## config.mk

```make
export PLATFORM = asap7
export DESIGN_NAME = multicycle_alu
export DESIGN_NICKNAME = d
export VERILOG_FILES = /design/src/rtl/multicycle_alu.sv
export SDC_FILE = /design/constraint.sdc
export NUM_CORES = 1
export LEC_CHECK = 0
export BUFFER_PORTS_ARGS = -buffer_cell BUFx2_ASAP7_75t_R
export CORE_UTILIZATION = 60
export CORNER = TC
export DETAILED_ROUTE_END_ITERATION = 8
export GPL_TIMING_DRIVEN = 0
export PLACE_DENSITY = 0.83
export REMOVE_ABC_BUFFERS = 1
export SETUP_SLACK_MARGIN = 5.0
export SKIP_CTS_REPAIR_TIMING = 1
export SYNTH_ARGS = -nofsm -noshare
export SYNTH_HDL_FRONTEND = slang
export SYNTH_SLANG_ARGS = --single-unit
export TNS_END_PERCENT = 30
```

## constraint.sdc

```tcl
# times in ps, capacitances in fF
create_clock -name clk -period 1269 [get_ports clk]
set_clock_uncertainty 15 [all_clocks]
set_input_delay 126.9 -clock clk [delete_from_list [all_inputs] [get_ports clk]]
set_output_delay 126.9 -clock clk [all_outputs]
set_load 0.5 [all_outputs]
```

## src/rtl/multicycle_alu.sv

```systemverilog
// rtl/multicycle_alu.sv - multicycle execute unit with a serial 1-bit-per-cycle shifter
module multicycle_alu #(
    parameter int DATA_WIDTH  = 32,
    parameter int SHAMT_WIDTH = 5,
    parameter int TAG_WIDTH   = 5
) (
    input  logic                   clk,
    input  logic                   rst_n,
    input  logic                   flush,
    input  logic                   operation_valid,
    output logic                   operation_ready,
    input  logic [3:0]             alu_control_code,
    input  logic [DATA_WIDTH-1:0]  operand_a,
    input  logic [DATA_WIDTH-1:0]  operand_b,
    input  logic [TAG_WIDTH-1:0]   operation_tag,
    output logic                   result_valid,
    input  logic                   result_ready,
    output logic [DATA_WIDTH-1:0]  result,
    output logic                   result_zero,
    output logic [TAG_WIDTH-1:0]   result_tag,
    output logic                   busy
);

    localparam logic [3:0] OP_ADD  = 4'b0000;
    localparam logic [3:0] OP_SUB  = 4'b1000;
    localparam logic [3:0] OP_SLL  = 4'b0001;
    localparam logic [3:0] OP_SLT  = 4'b0010;
    localparam logic [3:0] OP_SLTU = 4'b0011;
    localparam logic [3:0] OP_XOR  = 4'b0100;
    localparam logic [3:0] OP_SRL  = 4'b0101;
    localparam logic [3:0] OP_SRA  = 4'b1101;
    localparam logic [3:0] OP_OR   = 4'b0110;
    localparam logic [3:0] OP_AND  = 4'b0111;
    localparam logic [3:0] OP_LUI  = 4'b1001;

    typedef enum logic [1:0] {
        S_IDLE  = 2'd0,
        S_SHIFT = 2'd1,
        S_DONE  = 2'd2
    } state_t;

    state_t                  r_state;
    state_t                  w_next_state;
    logic [DATA_WIDTH-1:0]   r_result;
    logic                    r_zero;
    logic [TAG_WIDTH-1:0]    r_tag;
    logic [SHAMT_WIDTH-1:0]  r_count;
    logic                    r_shift_right;
    logic                    r_shift_arith;

    logic                    w_accept;
    logic                    w_is_shift;
    logic                    w_start_shift;
    logic                    w_last_shift;
    logic [SHAMT_WIDTH-1:0]  w_shamt;
    logic [DATA_WIDTH-1:0]   w_alu_result;
    logic [DATA_WIDTH-1:0]   w_shift_next;

    assign operation_ready = (r_state == S_IDLE) && rst_n;
    assign busy            = (r_state != S_IDLE);
    assign result_valid    = (r_state == S_DONE);
    assign result          = r_result;
    assign result_zero     = r_zero;
    assign result_tag      = r_tag;

    // flush wins over accept, so a flushed request is never captured
    assign w_accept      = operation_valid && operation_ready && !flush;
    assign w_shamt       = operand_b[SHAMT_WIDTH-1:0];
    assign w_is_shift    = (alu_control_code == OP_SLL) || (alu_control_code == OP_SRL) ||
                           (alu_control_code == OP_SRA);
    assign w_start_shift = w_accept && w_is_shift && (w_shamt != '0);
    assign w_last_shift  = (r_count == SHAMT_WIDTH'(1));

    // single-cycle result; a zero-amount shift simply passes operand_a
    always_comb begin
        w_alu_result = operand_a + operand_b;
        case (alu_control_code)
            OP_SUB:  w_alu_result = operand_a - operand_b;
            OP_SLT:  w_alu_result = {{(DATA_WIDTH-1){1'b0}}, ($signed(operand_a) < $signed(operand_b))};
            OP_SLTU: w_alu_result = {{(DATA_WIDTH-1){1'b0}}, (operand_a < operand_b)};
            OP_XOR:  w_alu_result = operand_a ^ operand_b;
            OP_OR:   w_alu_result = operand_a | operand_b;
            OP_AND:  w_alu_result = operand_a & operand_b;
            OP_LUI:  w_alu_result = operand_b;
            OP_SLL, OP_SRL, OP_SRA: w_alu_result = operand_a;
            default: w_alu_result = operand_a + operand_b;
        endcase
    end

    // one-bit step of the serial shifter; the result register doubles as the shift register
    always_comb begin
        w_shift_next = {r_result[DATA_WIDTH-2:0], 1'b0};
        if (r_shift_right) begin
            w_shift_next = {(r_shift_arith & r_result[DATA_WIDTH-1]), r_result[DATA_WIDTH-1:1]};
        end
    end

    // state register
    always_ff @(posedge clk) begin
        if (!rst_n) begin
            r_state <= S_IDLE;
        end else begin
            r_state <= w_next_state;
        end
    end

    // next-state logic
    always_comb begin
        w_next_state = r_state;
        if (flush) begin
            w_next_state = S_IDLE;
        end else begin
            case (r_state)
                S_IDLE:  if (w_accept) w_next_state = w_start_shift ? S_SHIFT : S_DONE;
                S_SHIFT: if (w_last_shift) w_next_state = S_DONE;
                S_DONE:  if (result_ready) w_next_state = S_IDLE;
                default: w_next_state = S_IDLE;
            endcase
        end
    end

    // datapath: capture on accept, shift while in SHIFT, hold otherwise
    always_ff @(posedge clk) begin
        if (!rst_n) begin
            r_result      <= '0;
            r_zero        <= 1'b1;
            r_tag         <= '0;
            r_count       <= '0;
            r_shift_right <= 1'b0;
            r_shift_arith <= 1'b0;
        end else if (!flush) begin
            if (w_accept) begin
                r_tag         <= operation_tag;
                r_shift_right <= alu_control_code[2];
                r_shift_arith <= alu_control_code[3];
                r_count       <= w_shamt;
                r_result      <= w_alu_result;
                if (!w_start_shift) begin
                    r_zero <= (w_alu_result == '0);
                end
            end else if (r_state == S_SHIFT) begin
                r_result <= w_shift_next;
                r_count  <= r_count - SHAMT_WIDTH'(1);
                if (w_last_shift) begin
                    r_zero <= (w_shift_next == '0);
                end
            end
        end
    end

endmodule

```

Yosys cells after proc, flatten, opt, wreduce, memory -nomap -nowiden
Index checks and enable logic that the tools add are counted.
{"block": "totals", "latch_bits": 0, "ramBits": 0, "ff_bits": 47, "word_cells": 71, "output_inout_bits": 41, "rom_bits": 0, "inputBits": 78, "mem_count": 0}
{"block": "classes", "bitwise": 6, "addsub": 3, "reduce_logical": 21, "mux": 15, "shift": 0, "eq_ne": 17, "mul": 0, "order_cmp": 2, "div_mod_pow": 0}
{"op": "one-hot mux 32 bit (8 select lines)", "n": 1}
{"op": "2-to-1 mux 32 bit", "n": 3}
{"op": "logical NOT 32 bit", "n": 2}
{"op": "< comparator 32 bit", "n": 2}
{"op": "adder 32 bit", "n": 1}
{"op": "AND 32 bit", "n": 1}
{"op": "bitwise OR 32 bit", "n": 1}
{"op": "subtractor 32 bit", "n": 1}
{"op": "XOR 32 bit", "n": 1}
{"op": "== test 4 x 3 -> 1 bit (second input constant)", "n": 4}
{"op": "== test 4 bit (second input constant)", "n": 3}
{"op": "2-to-1 mux 5 bit", "n": 2}
{"op": "== test 4 x 2 -> 1 bit (second input constant)", "n": 2}
{"op": "2-to-1 mux 2 bit", "n": 4}
{"op": "!= test 2 bit (second input constant)", "n": 3}
{"op": "one-hot mux 2 bit (3 select lines)", "n": 1}
{"op": "nonzero test 2 bit", "n": 3}
{"op": "== test 5 x 1 -> 1 bit (second input constant)", "n": 1}
{"op": "logical AND 1 bit", "n": 5}
{"op": "nonzero test 5 bit", "n": 1}
{"op": "subtractor 5 x 1 -> 5 bit (second input constant)", "n": 1}
{"op": "== test 4 x 1 -> 1 bit (second input constant)", "n": 1}
{"op": "2-to-1 mux 1 bit", "n": 4}
{"op": "AND reduction 2 bit", "n": 2}
{"op": "12 further kinds", "n": 14}

Depth between registers and ports, before layout
Gate-level depths: netlist of the first run.
{"block": "logic_depth", "word_depth": 9, "mapped_depth": 14, "mapped_depth_nobuf": 14}

Worst setup path before layout of the first run
No wires, ideal clock.
{"block": "synth_path", "kind": "input-to-reg", "startpoint": "input operand_a[0]", "endpoint": "register r_zero, in the netlist result_zero", "setup_ps": 17.4, "required_ps": 1236.6, "t_arrival_ps": 540.3, "path_buffers": 0, "path_slack_ps": 696.3, "path_stages": 14, "path_cell_list": "INVx1 -> AND2x2 -> FAx1 -> MAJx2 -> OA211x2 -> OA211x2 -> NOR2x1 -> XNOR2x2 -> AOI221x1 -> AND5x1 -> AND4x1 -> AND5x1 -> AND5x1 -> OA21x2"}
{"block": "synth_between", "elab_chain_cells": 5, "word_cells_on_any_way": 11, "cone_classes": "add/sub (2); order compare (2); mux (3); bitwise (3); reduce/logical (1)"}
{"element": "from (decl)", "line_no": "13", "text": "input logic [DATA_WIDTH-1:0] operand_a,"}
{"element": "adder 32 bit (tied with other cells)", "line_no": "86", "text": "default: w_alu_result = operand_a + operand_b;"}
{"element": "one-hot mux 32 bit (8 select lines) (*)", "line_no": "77", "text": "case (alu_control_code)"}
{"element": "logical NOT 32 bit (*)", "line_no": "139", "text": "r_zero <= (w_alu_result == '0);"}
{"element": "2-to-1 mux 1 bit (*)", "line_no": "138", "text": "if (!w_start_shift) begin"}
{"element": "2-to-1 mux 1 bit (*)", "line_no": "132", "text": "if (w_accept) begin"}
{"element": "to (signal assigned)", "line_no": "139"}
{"element": "to (signal assigned)", "line_no": "145", "text": "r_zero <= (w_shift_next == '0);"}
{"element": "to (decl)", "line_no": "45", "text": "logic r_zero;"}
Every way passes the cells marked *; elsewhere a longest branch is shown, timed or not. The select of a mux whose other input is x is not followed.
A chain may end at the register's enable or synchronous reset.

Worst setup path in the final report of the first run
{"block": "layout_path", "startpoint": "input alu_control_code[1]", "endpoint": "register r_zero, in the netlist result_zero"}
{"block": "layout_between", "elab_chain_cells": 7, "word_cells_on_any_way": 21, "cone_classes": "eq/ne (11); mux (3); reduce/logical (7)"}
{"element": "from (decl)", "line_no": "12", "text": "input logic [3:0] alu_control_code,"}
{"element": "branches (longest 7 deep; another with one-hot mux 32 bit (8 select lines))"}
Parallel ways; which one is timed is not known. The select of a mux whose other input is x is not followed.

==> results of run 1 <==
[per-stage QoR]
step / total power, µW / setup WS, ps / util (%) / instance area [µm²] / hold slack [ps]
CTS: 222.6 / 470.0 / 62.67 / 151.0 / 61.23
global placement: 194.1 / 411.7 / 62.27 / 150.1 / 60.11
finish: 225.0 / 442.1 / 62.98 / 151.8 / 61.19
floorplan: 165.2 / 613.5 / - / 138.2 / 59.07
detailed placement: 195.8 / 406.8 / 62.27 / 150.1 / 60.87
global route: 230.8 / 440.9 / 62.98 / 151.8 / 61.97
[routing by layer]
metal  up-vias  global-route usage (%)
M2        6804                   31.95
M4          94                   2.252
M6           2                 0.01958
M5           2                   2.658
M1        4833                       -
M7           -                  0.1070
M3         981                   26.97
[cells in the mapped netlist (3+ instances only)]
cell type,number
NOR2x1,50
AO222x2,5
MAJx3,3
XOR2x2,28
OA31x2,4
BUFx6f,8
AO22x1,38
OA211x2,57
AO21x1,163
AND3x1,41
AO31x2,6
NOR3x1,7
AO32x1,32
AO211x2,6
OR3x1,25
OR4x1,6
MAJx2,46
AOI21x1,15
BUFx4f,6
AND2x2,128
OR2x2,36
OR5x1,5
OA22x2,20
AND5x1,11
NAND2x1,54
AO221x1,20
XNOR2x2,79
DFFHQNx1,47
AOI211x1,6
AND4x1,23
BUFx2,85
OA21x2,60
OAI22x1,12
BUFx3,13
INVx1,120
AOI22x1,11
AOI221x1,11
OAI21x1,31
[critical path, cell delays in order]
cell and delay (ps):
BUFx2 49, INVx1 143, AO32x1 162, OA211x2 99, OR3x1 37, AOI211x1 19
AND5x1 49, AND4x1 32, AND5x1 41, AND5x1 43, OA21x2 23
[cell families (layout without fill, tap and decap cells)]
group                    count (synthesis)  count (layout)  share of synthesized area, %
adder cells (fa/ha/maj)                 51              51                         4.649
flip-flops                              47              47                         9.258
buffers and inverters                  239             250                         10.30
AND/OR/NAND/NOR                        390             390                         24.12
AO/OA/AOI/OAI                          502             502                         39.84
XOR/XNOR                               109             109                         11.83
[worst min path at each step]
stage,end,startpoint,slack [ps],depth (start not counted)
floorplan,result[9],result[9],59,2
global placement,result_tag[2],result_tag[2],60,2
detailed placement,result_tag[1],result_tag[1],61,2
CTS,result_tag[1],result_tag[1],61,2
global route,result_tag[2],result_tag[2],62,2
finish,result_tag[1],result_tag[1],61,2
[report_power, final]
group,switching (µW),total [µW],internal [µW]
Clock,13.3,28.4,15.0
Sequential,2.56,49.4,46.8
Combinational,74.4,147,72.7
Total,90.3,225,135
[cell type report]
type | count | area [µm²]
clock buffers | 6 | 0.9477
fillers | 1345 | 89.22
inverters | 122 | 5.380
multi-input cells | 1052 | 119.1
flip-flops and latches | 47 | 13.71
well taps | 114 | 3.324
repair buffers | 122 | 9.360
[registers in the layout, indices dropped and copies added (netlist names)]
name           count
r_count            5
r_shift_arith      1
r_shift_right      1
r_state            2
result            32
result_tag         5
result_zero        1
==> results.json, run 1 <==
{
  "outcome": "completed",
  "crit_end": "result_zero",
  "clock_path_buffers": 2,
  "firstDrtPassIters": 4,
  "die_h_um": 17.71,
  "synth_area_leaders": "AO21x1, DFFHQNx1, XNOR2x2, AND2x2, OA211x2",
  "highest_layer": "M7",
  "clk_pin_slew_ps": 26,
  "synth_area_um2": 148.0,
  "diodes": 0,
  "syn_avg_cell_area_um2": 0.1106,
  "setup_viol": 0,
  "period_needed_ps": 826.9,
  "drv_cap": 0,
  "dr_wl_m3_mm": 1.779,
  "cts_root_buf": "BUFx4",
  "power_density_nw_per_um2": 1482,
  "die_area_um2": 313.5,
  "rrSetupSlack_ps": 725,
  "yosysSeqAreaShare_pct": 9.258,
  "die_width_um": 17.71,
  "min_period_over_period_pct": 65.16,
  "grt_pass1_vias": 11140,
  "ant_nets": 0,
  "route.m4.wl_um": 433,
  "worstHoldPathType": "flip-flop to flip-flop",
  "dp.cells": 1453,
  "tns_ps": 0,
  "wl_per_cell_um": 2.483,
  "ys_ff_latch": 47,
  "r2r_start": "r_shift_right",
  "htree_levels": 2,
  "syn_inst": 1338,
  "critPathLaunchType": "input pin",
  "hpwl_mm": 2.762,
  "reg2regPathDepth": 8,
  "nNetsFinal": 1430,
  "startpoint": "alu_control_code[1]",
  "report.final.slew_viol_count": 0,
  "synth_cell_types": 52,
  "synthArstFlopShare_pct": 0,
  "start_util_pct": 61.42,
  "vias_per_cell": 8.692,
  "ios": 119,
  "crit_type": "input pin to flip-flop",
  "critPathCaptureType": "flip-flop",
  "grt_max_degree": 70,
  "design.core.area_um2": 241.0,
  "finalWeightedCongestion": 0.6321,
  "cts-buffers-inserted": 5,
  "final_common_cell": "AO21x1",
  "max_slew_margin_pct": 3.698,
  "cts_tree": "done",
  "grt_pass1_wl_mm": 5.581,
  "ir_drop_uv": 1271,
  "yosys.area.top_type": "AO21x1",
  "final_cell_mix": "AO21x1, AND2x2, INVx1",
  "synth_top_area_share_pct": 9.633,
  "wirelength_m2_mm": 1.315,
  "cts.sinks": 47,
  "drc_errors": 0,
  "port_buffers": 118,
  "clock.fmax_ghz": 1.209,
  "critPathMaxFanout": 32,
  "r2r-end": "result_zero",
  "vias": 12720,
  "dr.first_iter.drc_count": 314,
  "grt_remaining_overflow": 0,
  "cp.required_ps": 1300,
  "rsz0062_at_grt": "no",
  "grt_use_total_pct": 13.21,
  "wirelength_mm": 3.633,
  "clk_latency_ps": 58,
  "ys.flop_type": "DFFHQNx1",
  "syn2layout_area_growth_pct": 2.541,
  "hold_viol_final": 0,
  "cp_data_arrival_time_ps": 858,
  "final-instance-count-excl-fill": 1463,
  "leakagePower_uw": 0.1257,
  "rows": 57,
  "drive_gt1_share_pct": 45.74,
  "yosys_warnings": 1,
  "worst_slew_pin_slew_ps": 308.2
}
(Power assumes the default switching activity.)
==> inputs of run 2 (changes only) <==
--- a/config.mk
+++ b/config.mk
@@ -5,12 +5,13 @@
 export SDC_FILE = /design/constraint.sdc
 export NUM_CORES = 1
 export LEC_CHECK = 0
+export ABC_AREA = 1
 export BUFFER_PORTS_ARGS = -buffer_cell BUFx2_ASAP7_75t_R
-export CORE_UTILIZATION = 60
+export CORE_UTILIZATION = 56
 export CORNER = TC
 export DETAILED_ROUTE_END_ITERATION = 8
 export GPL_TIMING_DRIVEN = 0
-export PLACE_DENSITY = 0.83
+export PLACE_DENSITY = 0.81
 export REMOVE_ABC_BUFFERS = 1
 export SETUP_SLACK_MARGIN = 5.0
 export SKIP_CTS_REPAIR_TIMING = 1
==> constraint.sdc (replaced) <==
# times in ps, capacitances in fF
create_clock -name clk -period 720 [get_ports clk]
set_clock_uncertainty 15 [all_clocks]
set_input_delay 72 -clock clk [delete_from_list [all_inputs] [get_ports clk]]
set_output_delay 72 -clock clk [all_outputs]
set_load 0.5 [all_outputs]
==> results.json, run 2 <==
{
  "critPathMostFrequentCell": "NOR2x1",
  "power_density_nw_per_um2": 2512,
  "cts-buffers-inserted": 5,
  "max_slew_margin_pct": 2.960,
  "cts_tree": "done",
  "crit_type": "input pin to flip-flop",
  "cp_slowest_cell": "NOR2x1",
  "syn2layout_area_growth_pct": 6.025,
  "synth_area_leaders": "AOI21x1, NOR2x1, NAND2x1, OAI21x1, DFFHQNx1",
  "critPathCaptureType": "flip-flop",
  "vias_per_cell": 7.738,
  "firstDrtPassIters": 4,
  "drive_gt1_share_pct": 27.67,
  "ir_drop_uv": 2850,
  "syn_avg_cell_area_um2": 0.1024,
  "yosys_warnings": 1,
  "final_cell_mix": "INVx1, NOR2x1, NAND2x1",
  "design.core.area_um2": 273.0,
  "grt_remaining_overflow": 0,
  "report.final.slew_viol_count": 0,
  "grt_pass1_wl_mm": 5.885,
  "rsz0062_at_grt": "no",
  "period_needed_ps": 593.0,
  "path_buf_inv": 3,
  "htree_levels": 2,
  "clk_pin_slew_ps": 28,
  "rrSetupSlack_ps": 186,
  "critPathMaxStageDelay_ps": 109,
  "vias": 13190,
  "ys_ff_latch": 47,
  "finalWeightedCongestion": 0.6462,
  "rows": 61,
  "dp.cells": 1695,
  "hpwl_mm": 3.165,
  "n_fill_cell": 1549,
  "die_h_um": 18.63,
  "synthArstFlopShare_pct": 0,
  "setup_viol": 0,
  "final_common_cell": "INVx1",
  "cts.sinks": 47,
  "cts_root_buf": "BUFx4",
  "tns_ps": 0,
  "yosysSeqAreaShare_pct": 8.850,
  "grt_pass1_vias": 11810,
  "cp_top_family": "simple AND/OR/NAND/NOR gates",
  "cp.required_ps": 752,
  "synth.most_common_cell": "INVx1",
  "yosys.area.top_type": "AOI21x1",
  "clock_path_buffers": 2,
  "grt_max_degree": 44,
  "critPathLaunchType": "input pin",
  "synth_commonest_cells": "INVx1, NOR2x1, NAND2x1",
  "drc_errors": 0,
  "critPathMaxFanout": 31,
  "clk_latency_ps": 59,
  "start_util_pct": 56.72,
  "wl_per_cell_um": 2.248,
  "die_width_um": 18.63,
  "cp_cell_sequence": "BUFx2, INVx2, NOR2x1, NAND2x2, INVx1, OA21x2, AO221x1, AOI211x1, OAI21x1, NOR2x1, NAND2x1, NOR2x1, NAND2x1, NOR2x1, AOI21x1, OAI21x1",
  "min_period_over_period_pct": 82.37,
  "syn_inst": 1512,
  "grt_use_total_pct": 13.11,
  "clock.fmax_ghz": 1.686,
  "die_area_um2": 347.0,
  "largest_reg_flops": 32,
  "ys.flop_type": "DFFHQNx1",
  "worstHoldPathType": "input pin to flip-flop",
  "leakagePower_uw": 0.1335,
  "cp_data_arrival_time_ps": 625,
  "ios": 119,
  "diodes": 0,
  "hold_viol_final": 0,
  "final-instance-count-excl-fill": 1705,
  "nNetsFinal": 1662,
  "outcome": "completed",
  "ant_nets": 0,
  "synth_top_area_share_pct": 10.77,
  "synth_cell_types": 40,
  "worst_slew_pin_slew_ps": 310.5,
  "dr.first_iter.drc_count": 318,
  "port_buffers": 118,
  "wirelength_mm": 3.833,
  "synth_area_um2": 154.9,
  "drv_cap": 0
}
-- run 2: cell families after synthesis --
kind of cell / synth area share, %
AOI/OAI and AO/OA: 37.56
adders and majority gates: 0.6873
and+or+nand+nor: 35.93
DFF: 8.850
buffers and inverters: 10.04
xor gates and xnor gates: 6.938
-- run 2: area by class of cell --
type | instances | area, µm² | share of cell area, %
inverters | 239 | 10.59 | 6.446
clock buffers | 8 | 1.225 | 0.7459
repair buffers | 123 | 9.506 | 5.789
well taps | 122 | 3.558 | 2.167
flip-flops and latches | 47 | 13.71 | 8.347
multi-input cells | 1166 | 125.6 | 76.50
-- run 2: path summary, 6_finish.rpt --
path	start	end	cells after the start
min	flush	r_state[1]	2
max	alu_control_code[2]	result_zero	16
min reg2reg	r_shift_arith	r_shift_arith	1
max reg2reg	r_shift_right	result_zero	7
-- run 2: worst register-to-register path, stage delays in order, from the launching register on --
cell and delay [ps]:
DFFHQNx1 137, INVx1 154, NAND2x1 64, OA21x2 35, AND5x1 41, AND5x1 45
AOI21x1 17, OAI21x1 14
-- run 2: metrics by stage --
stage	total power (µW)	hold slack [ps]	setup WS (ps)	instance area, µm²	util, %
floorplan	304.1	36.08	221.4	149.9	-
global placement	350.0	38.35	76.68	162.1	59.36
detailed placement	353.7	38.44	72.79	162.6	59.54
CTS	409.5	6.287	140.5	163.8	59.99
global route	425.0	4.715	113.6	164.2	60.14
finish	412.4	6.532	127.0	164.2	60.14
-- run 2: metal layers --
metal,track usage (%),vias to the layer above,routed length (µm)
M1,-,5117,-
M2,31.57,7021,1325
M3,27.05,981,1843
M4,2.945,75,579
M5,1.921,0,84
M6,0,0,0
M7,0,-,0
-- run 2: report_power, final --
| part | leakage, µW | internal (µW) | switching (µW) |
|---|---|---|---|
| registers | 0.0104 | 81.8 | 4.03 |
| logic | 0.121 | 101 | 167 |
| clock network | 0.00169 | 33.5 | 25.1 |
==> inputs of run 3 (changes only) <==
--- a/config.mk
+++ b/config.mk
@@ -5,13 +5,13 @@
 export SDC_FILE = /design/constraint.sdc
 export NUM_CORES = 1
 export LEC_CHECK = 0
-export ABC_AREA = 1
+export ABC_AREA = 0
 export BUFFER_PORTS_ARGS = -buffer_cell BUFx2_ASAP7_75t_R
-export CORE_UTILIZATION = 56
+export CORE_UTILIZATION = 60
 export CORNER = TC
 export DETAILED_ROUTE_END_ITERATION = 8
 export GPL_TIMING_DRIVEN = 0
-export PLACE_DENSITY = 0.81
+export PLACE_DENSITY = 0.83
 export REMOVE_ABC_BUFFERS = 1
 export SETUP_SLACK_MARGIN = 5.0
 export SKIP_CTS_REPAIR_TIMING = 1
==> constraint.sdc (replaced) <==
# times in ps, capacitances in fF
create_clock -name clk -period 600 [get_ports clk]
set_clock_uncertainty 15 [all_clocks]
set_input_delay 60 -clock clk [delete_from_list [all_inputs] [get_ports clk]]
set_output_delay 60 -clock clk [all_outputs]
set_load 0.5 [all_outputs]
==> results.json, run 3 (synthesis results as in run 1) <==
{
  "cts-buffers-inserted": 5,
  "cp.required_ps": 631,
  "die_h_um": 17.71,
  "rsz0062_at_grt": "no",
  "dr.first_iter.drc_count": 328,
  "dpl_cell_area_um2": 150.1,
  "outcome": "completed",
  "critPathLaunchType": "input pin",
  "worstHoldEndpoint": "r_state[0]",
  "min_period_over_period_pct": 98.22,
  "critPathMaxStageDelay_ps": 68,
  "wirelength_m2_mm": 1.325,
  "grt_pass1_vias": 11140,
  "final_common_cell": "AO21x1",
  "hold_viol_final": 0,
  "cts.sinks": 47,
  "ant_nets": 0,
  "die_width_um": 17.71,
  "clock_path_buffers": 2,
  "leakagePower_uw": 0.1272,
  "critPathCaptureType": "flip-flop",
  "max_slew_margin_pct": 4.759,
  "n_fill_cell": 1342,
  "whs_path_depth": 3,
  "cts_tree": "done",
  "nNetsFinal": 1435,
  "power_density_nw_per_um2": 3122,
  "finalWeightedCongestion": 0.6321,
  "report.final.slew_viol_count": 0,
  "drc_errors": 0,
  "m4_usage_pct": 2.252,
  "cp_data_arrival_time_ps": 620,
  "hpwl_mm": 2.762,
  "largest_reg_flops": 32,
  "drv_cap": 0,
  "dr_wl_m3_mm": 1.800,
  "wirelength_mm": 3.675,
  "crit_type": "input pin to flip-flop",
  "setup_viol": 0,
  "grt_remaining_overflow": 0,
  "r2r_start": "r_shift_right",
  "firstDrtPassIters": 4,
  "ir_drop_uv": 2689,
  "critPathMaxFanout": 45,
  "rrSetupSlack_ps": 56,
  "hold_slack_ps": 13.11,
  "die_area_um2": 313.5,
  "clock.fmax_ghz": 1.697,
  "hp-start": "flush",
  "vias_per_cell": 8.755,
  "wl_per_cell_um": 2.503,
  "clk_latency_ps": 58,
  "grt_max_degree": 70,
  "ios": 119,
  "grt_pass1_wl_mm": 5.581,
  "post-route-util_pct": 63.35,
  "r2r-end": "result_zero",
  "start_util_pct": 61.42,
  "period_needed_ps": 589.3,
  "design.core.area_um2": 241.0,
  "cp_slowest_cell": "AND2x4",
  "worst_slew_pin_slew_ps": 304.8,
  "htree_levels": 2,
  "cp_cell_sequence": "BUFx2, INVx5, AND2x4, AO21x1, AO32x1, AO32x1, AO221x1, AOI211x1, AND5x1, AND4x1, AND5x1, AND5x1, OA21x2",
  "reg2regPathDepth": 8,
  "diodes": 0,
  "grt_use_total_pct": 13.21,
  "power_uw": 476.6,
  "worstHoldPathType": "input pin to flip-flop",
  "rows": 57,
  "critPathMostFrequentCell": "AND5x1",
  "m3_usage_pct": 26.97,
  "fin_area_um2": 152.7,
  "port_buffers": 118,
  "drive_gt1_share_pct": 46.16,
  "final_cell_mix": "AO21x1, AND2x2, INVx1",
  "use_m2_pct": 31.95,
  "clk_pin_slew_ps": 25,
  "route.m4.wl_um": 449,
  "vias": 12850,
  "syn2layout_area_growth_pct": 3.132,
  "grt_busiest_layer": "M2",
  "cts_root_buf": "BUFx4"
}
[run 3: cell count changes in the layout (fill, tap and decap cells not counted), moves of 36 or more]
cell,change
XNOR2x2,+52
INVx1,-111
AO22x1,+36
AOI21x1,-128
MAJx2,+41
OAI21x1,-95
AO21x1,+82
OA211x2,+49
NOR2x1,-131
NAND2x1,-117
[run 3: worst max-delay path by stage]
stage / depth (start not counted) / to / startpoint / slack [ps]
global route: 13 / result_zero / alu_control_code[1] / 7
global placement: 11 / result_zero / alu_control_code[1] / -190
floorplan: 11 / result_zero / alu_control_code[1] / 11
detailed placement: 11 / result_zero / alu_control_code[1] / -195
CTS: 11 / result_zero / alu_control_code[1] / -132
finish: 13 / result_zero / alu_control_code[1] / 11
[run 3: layout make-up]
class	instances	area, µm²	share of cell area (%)
Multi-Input combinational cell	1053	119.5	78.27
Tap cell	114	3.324	2.177
Sequential cell	47	13.71	8.977
Inverter	122	5.438	3.562
Clock buffer	6	0.9477	0.6208
Timing Repair Buffer	126	9.754	6.389
[run 3: report_power, final]
group	internal [µW]	total (µW)	switching, µW
clock network	31.8	59.8	28.1
logic	154	312	159
registers	98.9	104	5.40
total	284	477	192
[run 3: stage by stage]
step           instances  setup slack, ps  setup TNS, ps
2_1_floorplan       1221            11.44              0
3_3_place_gp        1453           -190.4          -3818
3_5_place_dp        1453           -195.3          -3967
4_1_cts             1459           -132.1          -1911
5_1_grt             1468            6.662              0
6_report            1468            10.66              0
[run 3: layer usage]
layer / part of all wire (%) / vias up
M7: 0.054 / -
M6: 0 / 2
M5: 2.6 / 2
M4: 12 / 85
M3: 49 / 1037
M2: 36 / 6880
M1: - / 4847
[run 3: critical path: cells and delay by family]
kind                   cells  cell delay [ps]
AO/OA/AOI/OAI              6              184
AND/OR/NAND/NOR            5              230
buffers and inverters      2              113
